--- src/rtl/adder_pipe_if.sv ---
// Handshake and result bundle for adder_pipe: operand side plus result side.
interface adder_pipe_if #(
    parameter int unsigned WIDTH = 16
);
    logic             in_valid;
    logic             in_ready;
    logic [WIDTH-1:0] in_a;
    logic [WIDTH-1:0] in_b;
    logic             in_sub;
    logic             in_cin;
    logic             out_valid;
    logic             out_ready;
    logic [WIDTH-1:0] out;
    logic             cout;
    logic             ovf;
    logic             zero;

    modport master (
        output in_valid, in_a, in_b, in_sub, in_cin, out_ready,
        input  in_ready, out_valid, out, cout, ovf, zero
    );

    modport slave (
        input  in_valid, in_a, in_b, in_sub, in_cin, out_ready,
        output in_ready, out_valid, out, cout, ovf, zero
    );
endinterface

--- src/rtl/adder_pipe.sv ---
// Pipelined WIDTH-bit add/subtract: STAGES registered carry-chain segments of
// WIDTH/STAGES bits each, with a global stall driven by result back-pressure.
module adder_pipe #(
    parameter int unsigned WIDTH  = 16,
    parameter int unsigned STAGES = 4
) (
    input logic         clk,
    input logic         rst,
    adder_pipe_if.slave bus
);
    localparam int unsigned CHUNK = WIDTH / STAGES;
    localparam int unsigned LAST  = STAGES - 1;

    logic stall;
    logic last_valid;
    logic msb_carry;
    logic ovf_q;
    logic zero_q;

    assign stall        = last_valid & ~bus.out_ready;
    assign bus.in_ready = ~stall;

    // Stage k holds the finished low bits and only the operand bits above them.
    for (genvar k = 0; k < STAGES; k++) begin : g_stage
        localparam int unsigned LO = k * CHUNK;
        localparam int unsigned HI = LO + CHUNK;

        logic [WIDTH-LO-1:0] a_in;
        logic [WIDTH-LO-1:0] b_in;
        logic                v_in;
        logic                c_in;
        logic [CHUNK:0]      sum;
        logic [HI-1:0]       res_d;
        logic                v_q;
        logic                c_q;
        logic [HI-1:0]       res_q;

        if (k == 0) begin : g_head
            assign v_in  = bus.in_valid;
            assign c_in  = bus.in_cin;
            assign a_in  = bus.in_a;
            assign b_in  = bus.in_sub ? ~bus.in_b : bus.in_b;
            assign res_d = sum[CHUNK-1:0];
        end else begin : g_body
            assign v_in  = g_stage[k-1].v_q;
            assign c_in  = g_stage[k-1].c_q;
            assign a_in  = g_stage[k-1].g_fwd.a_q;
            assign b_in  = g_stage[k-1].g_fwd.b_q;
            assign res_d = {sum[CHUNK-1:0], g_stage[k-1].res_q};
        end

        assign sum = {1'b0, a_in[CHUNK-1:0]} + {1'b0, b_in[CHUNK-1:0]}
                   + {{CHUNK{1'b0}}, c_in};

        // Data only loads behind a valid entry so outputs hold across bubbles.
        always_ff @(posedge clk) begin
            if (rst) begin
                v_q   <= 1'b0;
                c_q   <= 1'b0;
                res_q <= '0;
            end else if (!stall) begin
                v_q <= v_in;
                if (v_in) begin
                    c_q   <= sum[CHUNK];
                    res_q <= res_d;
                end
            end
        end

        if (k < LAST) begin : g_fwd
            logic [WIDTH-HI-1:0] a_q;
            logic [WIDTH-HI-1:0] b_q;

            always_ff @(posedge clk) begin
                if (rst) begin
                    a_q <= '0;
                    b_q <= '0;
                end else if (!stall && v_in) begin
                    a_q <= a_in[WIDTH-LO-1:CHUNK];
                    b_q <= b_in[WIDTH-LO-1:CHUNK];
                end
            end
        end
    end

    assign last_valid = g_stage[LAST].v_q;

    // Carry into the MSB recovered from the MSB's own sum bit and operands.
    assign msb_carry = g_stage[LAST].a_in[CHUNK-1] ^ g_stage[LAST].b_in[CHUNK-1]
                     ^ g_stage[LAST].sum[CHUNK-1];

    always_ff @(posedge clk) begin
        if (rst) begin
            ovf_q  <= 1'b0;
            zero_q <= 1'b0;
        end else if (!stall && g_stage[LAST].v_in) begin
            ovf_q  <= msb_carry ^ g_stage[LAST].sum[CHUNK];
            zero_q <= ~|g_stage[LAST].res_d;
        end
    end

    assign bus.out_valid = last_valid;
    assign bus.out       = g_stage[LAST].res_q;
    assign bus.cout      = g_stage[LAST].c_q;
    assign bus.ovf       = ovf_q;
    assign bus.zero      = zero_q;
endmodule

--- src/flat_wrapper.sv ---
// flat-port wrapper written by rule: the top's interface ports become plain ports
module adder_pipe_flat 
#(
    parameter int unsigned WIDTH  = 16,
    parameter int unsigned STAGES = 4
)
  (clk, rst, bus_in_valid, bus_in_a, bus_in_b, bus_in_sub, bus_in_cin, bus_out_ready, bus_in_ready, bus_out_valid, bus_out, bus_cout, bus_ovf, bus_zero);
  adder_pipe_if #(.WIDTH(WIDTH)) bus_i ();
  input logic clk;
  input logic rst;
  input wire logic [$bits(bus_i.in_valid)-1:0] bus_in_valid;
  input wire logic [$bits(bus_i.in_a)-1:0] bus_in_a;
  input wire logic [$bits(bus_i.in_b)-1:0] bus_in_b;
  input wire logic [$bits(bus_i.in_sub)-1:0] bus_in_sub;
  input wire logic [$bits(bus_i.in_cin)-1:0] bus_in_cin;
  input wire logic [$bits(bus_i.out_ready)-1:0] bus_out_ready;
  output wire logic [$bits(bus_i.in_ready)-1:0] bus_in_ready;
  output wire logic [$bits(bus_i.out_valid)-1:0] bus_out_valid;
  output wire logic [$bits(bus_i.out)-1:0] bus_out;
  output wire logic [$bits(bus_i.cout)-1:0] bus_cout;
  output wire logic [$bits(bus_i.ovf)-1:0] bus_ovf;
  output wire logic [$bits(bus_i.zero)-1:0] bus_zero;
  assign bus_i.in_valid = bus_in_valid;
  assign bus_i.in_a = bus_in_a;
  assign bus_i.in_b = bus_in_b;
  assign bus_i.in_sub = bus_in_sub;
  assign bus_i.in_cin = bus_in_cin;
  assign bus_i.out_ready = bus_out_ready;
  assign bus_in_ready = bus_i.in_ready;
  assign bus_out_valid = bus_i.out_valid;
  assign bus_out = bus_i.out;
  assign bus_cout = bus_i.cout;
  assign bus_ovf = bus_i.ovf;
  assign bus_zero = bus_i.zero;
  adder_pipe #(.WIDTH(WIDTH), .STAGES(STAGES)) u_core (.clk(clk), .rst(rst), .bus(bus_i));
endmodule
--- config.mk ---
export PLATFORM = asap7
export DESIGN_NAME = adder_pipe_flat
export DESIGN_NICKNAME = d
export VERILOG_FILES = /design/src/rtl/adder_pipe_if.sv /design/src/rtl/adder_pipe.sv /design/src/flat_wrapper.sv
export SDC_FILE = /design/constraint.sdc
export NUM_CORES = 1
export LEC_CHECK = 0
export ABC_CLOCK_PERIOD_IN_PS = 242
export BUFFER_PORTS_ARGS = -buffer_cell BUFx2_ASAP7_75t_R
export CORE_MARGIN = 1
export CORE_UTILIZATION = 53
export CORNER = BC
export CTS_CLUSTER_DIAMETER = 50
export DETAILED_ROUTE_END_ITERATION = 10
export PLACE_DENSITY = 0.78
export SKIP_CTS_REPAIR_TIMING = 1
export SYNTH_ARGS = -nofsm -noshare
export SYNTH_HDL_FRONTEND = slang
export SYNTH_SLANG_ARGS = --single-unit
--- constraint.sdc ---
# times in ps, capacitances in fF
create_clock -name clk -period 242 [get_ports clk]
set_clock_uncertainty 5 [all_clocks]
set_input_delay 12.1 -clock clk [delete_from_list [all_inputs] [get_ports clk]]
set_output_delay 12.1 -clock clk [all_outputs]
set_load 1 [all_outputs]
## Word-level counts from Yosys, hierarchy flattened

Index checks and enable logic that the tools add are counted.

| cells by class | value |
|---|---|
| add/subtract/negate cells | 8 |
| multiplexer cells | 1 |
| bitwise logic cells | 7 |
| reduce and logical (&&, ||, !) cells | 11 |

Operators with widths:

| kind | number |
|---|---|
| $add A4 B4 Y5 | 4 |
| $add A5 B1 Y5 | 4 |
| $mux W16 | 1 |
| $not A16 Y16 | 1 |
| $reduce_or A16 Y1 | 1 |
| $reduce_and A2 Y1 | 4 |
| $logic_and A1 B1 Y1 | 4 |
| $xor A1 B1 Y1 | 3 |
| $logic_not A1 Y1 | 2 |
| $not A1 Y1 | 2 |
| $and A1 B1 Y1 | 1 |

| word-level totals | value |
|---|---|
| word-level logic and storage cells | 47 |
| output and inout bits | 21 |
| bits in registers | 98 |

## Depth between registers and ports, before layout

| depth | value |
|---|---|
| word-level depth | 4 |
| mapped depth | 9 |
| gate-level depth less buffers | 8 |

## Worst setup path after synthesis

Ideal clock, no wire load.

| timing path | value |
|---|---|
| path kind | register to register |
| start | register u_core.g_stage[2].g_fwd.a_q[0] |
| end | register u_core.zero_q, in the netlist u_core.bus.zero |
| arrival time | 215.9 ps |
| library setup time | 15.0 ps |
| path slack | 6.1 ps |
| clock period less this slack | 235.9 ps |
| path buffers | 0 |
| cell stages (with the launch flop) | 9 |
| path through | DFFHQNx1 > INVx1 > FAx1 > AO21x1 > AOI22x1 > FAx1 > AND4x1 > AND4x1 > OA21x2 |

| on the way | value |
|---|---|
| longest elaborated chain between the ends | 4 |

RTL lines:

| element | RTL line | source |
|---|---|---|
| start, declared | adder_pipe.sv:71 | `logic [WIDTH-HI-1:0] a_q;` |
| start signal, assigned | adder_pipe.sv:79 | `a_q <= a_in[WIDTH-LO-1:CHUNK];` |
| $add A4 B4 Y5 | adder_pipe.sv:52 | `assign sum = {1'b0, a_in[CHUNK-1:0]} + {1'b0, b_in[CHUNK-1:0]}` |
| $add A5 B1 Y5 | adder_pipe.sv:53 | `+ {{CHUNK{1'b0}}, c_in};` |
| $reduce_or A16 Y1 | adder_pipe.sv:98 | `zero_q <= ~\|g_stage[LAST].res_d;` |
| $logic_not A1 Y1 | adder_pipe.sv:98 |  |
| end signal, assigned | adder_pipe.sv:98 |  |
| end, declared | adder_pipe.sv:18 | `logic zero_q;` |

Every way passes these cells.
A chain may end at the register's enable or synchronous reset.

## Final worst setup path

Same ends and word-level chain as after synthesis.

==> flow_summary_export.csv <==
group,metric,value,unit
sta,fin_worst_hold_slack,3.56,ps
place,port_buffers,58,
floorplanning,dieWidth,13.0,um
sta,finalSetupViolations,0,
route,drtPass1Iterations,4,
sta,worst-slew-pin-transition,92.4,ps
job,timing.max_cap.violations,0,
hold_path,hold_depth,4,
yosys,synthTopCellsByCount,"DFFHQNx1 (98), OA211x2 (92), NAND2x1 (81)",
yosys,postSynth.topFlopCell,"DFFHQNx1",
floorplanning,std_cell_rows,40,
yosys,synthTopCellsByArea,"DFFHQNx1 (45%), OA211x2 (17%), NAND2x1 (11%)",
route,routed_wirelength,979,um
setup_path,crit_chain,"INVx1 > FAx1 > AO21x1 > AOI22x1 > FAx1 > AND4x1 > AND4x1 > OA21x2",
cts,clkLatencyLatePin,50,ps
cts,cts.clk_slew.worst_paths,24,ps
yosys,flops_latches_synth,98,
hold_path,worst_min_delay_path_category,"primary input to flip-flop",
yosys,mappedNetlistArea,63.8,sq um
setup_path,crit_path_capture_type,"flip-flop",
global_routing,top_usage_layer,"M2",
global_routing,grt_first_pass_wirelength,1.58,mm
global_routing,m2_usage,0.171,
global_routing,grt_start_max_net_pins,45,
sta,slew_headroom,0.711,
hold_path,timing.hold.worst.start,"bus_in_b[13]",
sta,rsz_0062_raised_after_global_routing,"no",
yosys,synth_top_cell_by_area,"DFFHQNx1",
cts,cts_sinks,98,
setup_path,crit_buf_inv,1,
yosys,postSynth.asyncResetShare,0,
finish,num-nets-final,611,
global_routing,grt_util_all_layers,0.0708,
sta,final_worst_path_period_share,0.962,
setup_path,worst-path-max-fanout,3,
setup_path,critPathArrivalTime,270,ps
cts,buffers_from_clock_root_to_sink_at_most,2,
finish,fillers,588,
cts,tritoncts,"built",
setup_path,regToRegStartpoint,"u_core.g_stage[2].g_fwd.a_q[0]$_SDFFE_PP0P_",
setup_path,r2r_slack,9,ps
route,vias,4009,
global_routing,grt_remaining_overflow,0,
global_routing,grtUsagem4,0.0285,
finish,antenna-diode-count,0,
finish,post_route_cells_drive_above_1_share,0.493,
setup_path,worst_ep_required_time,279,ps
finish,area_delta_synth_final,17.6,%
place,place_hpwl,687,um
sta,setup-tns-final,0,ps
route,antenna_violating_nets_post_route,0,
setup_path,rr_worst_depth,8,
sta,hold_violations,0,
cts,ctsRootBufferMaster,"BUFx4",
pwr,pwr_density_cell,17500,nW/um^2
setup_path,crit_type,"flip-flop to flip-flop",
yosys,synth.most_common_cell,"DFFHQNx1",
sta,timing.fmax,4290,MHz
floorplanning,io_pins,59,
setup_path,startpoint_type,"flip-flop",
cts,cts-buffers-inserted,9,
sta,layout_min_cycle_time,233,ps
global_routing,grt_util_m3,0.127,
setup_path,critical-path-slowest-cell,"FAx1",
pwr,vdd_ir_drop_max,0.00837,V
floorplanning,core-area,118,sq um
setup_path,cpLargestDelayFamily,"adder cells",
place,place.gp.congestion,0.531,
yosys,yosys_warnings,1,
floorplanning,die_ar,168,sq um
yosys,ys_seq_area_frac,0.448,
yosys,synth_nets,505,
yosys,yosys.cell_types.count,30,
run_status,status,"finished, final reports clean",
route,routed_via_density,6.21,
floorplanning,floorplan.initialDensity,0.542,
route,drtIter0Drc,135,
pwr,p_leak,48.8,nW
route,detail_route.drc_violations,0,
setup_path,crit_path_max_incr_delay,43,ps
route,avgRoutedWirePerCell,1.52,um
floorplanning,die_h,13.0,um
yosys,synthesized_area_divided_by_synthesized_cell_count,0.140,sq um
global_routing,grt_pass1_vias,3529,
yosys,post_synth_inst_count,455,
sta,drv_slew,0,
setup_path,r2r_path_end,"u_core.bus.zero$_SDFFE_PP0P_",
cts,ctsHtreeMaxLevel,3,
yosys,synth_top_area_frac,0.448,
hold_path,hold-path-endpoint,"u_core.g_stage[0].g_fwd.b_q[9]$_SDFFE_PP0P_",
[worst min-delay path: cells and delay by family]
family | cells | cell delay [ps]
compound gates | 1 | 21
xor+xnor | 1 | 17
buf+inv | 2 | 22
[report_power, final]
part	internal (mW)	switching [mW]	total, mW	leakage [nW]
logic	0.137	0.100	0.237	31.3
registers	0.657	0.0305	0.688	15.9
clock network	0.163	0.226	0.390	1.57
total	0.957	0.357	1.31	48.8
[cells in the final DEF (no fill, tap or decap), drive strengths merged, types with 7 or more instances in the layout]
master    n
BUF     137
NOR2      8
XNOR2     9
NAND2    82
OA211    92
INV      74
OR3       7
FA       12
XOR2     15
DFFHQN   98
[kinds of logic after synthesis]
| family | after synthesis | synth area share |
|---|---|---|
| AOI/OAI and AO/OA | 108 | 0.198 |
| and+or+nand+nor | 107 | 0.153 |
| buffers and inverters | 101 | 0.0928 |
| DFF | 98 | 0.448 |
| xor gates and xnor gates | 24 | 0.0603 |
| adders and majority gates | 17 | 0.0487 |
[flip-flops by register name, indices dropped and copies added, names as in the netlist]
name                      cells
u_core.bus.cout               1
u_core.bus.out               16
u_core.bus.out_valid          1
u_core.bus.ovf                1
u_core.bus.zero               1
u_core.g_stage.c_q            3
u_core.g_stage.g_fwd.a_q     24
u_core.g_stage.g_fwd.b_q     24
u_core.g_stage.res_q         24
u_core.g_stage.v_q            3
[per-layer routing]
metal	share of wire	up-vias	wire, um
M7	0	-	0
M6	0	0	0
M5	0.026	0	25
M4	0.092	26	90
M3	0.46	178	452
M2	0.42	2120	410
M1	-	1685	-
[how the worst max path moves through the flow]
stage | from | to | slack, ps | cells past startpoint
final | u_core.g_stage[2].g_fwd.a_q[0]$_SDFFE_PP0P_ | u_core.bus.zero$_SDFFE_PP0P_ | 9 | 8
after floorplan | u_core.g_stage[2].g_fwd.a_q[0]$_SDFFE_PP0P_ | u_core.bus.zero$_SDFFE_PP0P_ | 6 | 8
after detailed placement | u_core.g_stage[2].g_fwd.a_q[0]$_SDFFE_PP0P_ | u_core.bus.zero$_SDFFE_PP0P_ | 9 | 8
after global routing | u_core.g_stage[2].g_fwd.a_q[0]$_SDFFE_PP0P_ | u_core.bus.zero$_SDFFE_PP0P_ | 3 | 8
after CTS | u_core.g_stage[2].g_fwd.a_q[0]$_SDFFE_PP0P_ | u_core.bus.zero$_SDFFE_PP0P_ | 11 | 8
after global placement | u_core.g_stage[2].g_fwd.a_q[0]$_SDFFE_PP0P_ | u_core.bus.zero$_SDFFE_PP0P_ | 12 | 8
[metrics by stage]
| step | power (mW) | instances | area (sq um) | utilization | worst slack, ps |
|---|---|---|---|---|---|
| global placement | 0.922 | 571 | 68.6 | 0.582 | 11.8 |
| detailed placement | 0.925 | 571 | 68.6 | 0.582 | 9.05 |
| floorplan | 0.892 | 455 | 63.8 | - | 6.08 |
| finish | 1.31 | 646 | 75.0 | 0.637 | 9.15 |
| global route | 1.35 | 646 | 75.0 | 0.637 | 3.35 |
| CTS | 1.29 | 587 | 70.7 | 0.600 | 11.1 |
[final cells by class]
cell class	instances	area, sq um	area share
Clock inverter	6	0.773	0.0103
Clock buffer	10	1.36	0.0181
Sequential cell	98	28.6	0.381
Tap cell	80	2.33	0.0311
Timing Repair Buffer	127	9.64	0.128
Multi-Input combinational cell	256	29.3	0.391
Inverter	69	3.03	0.0404
Note: power is estimated with default switching activity, not from simulation.
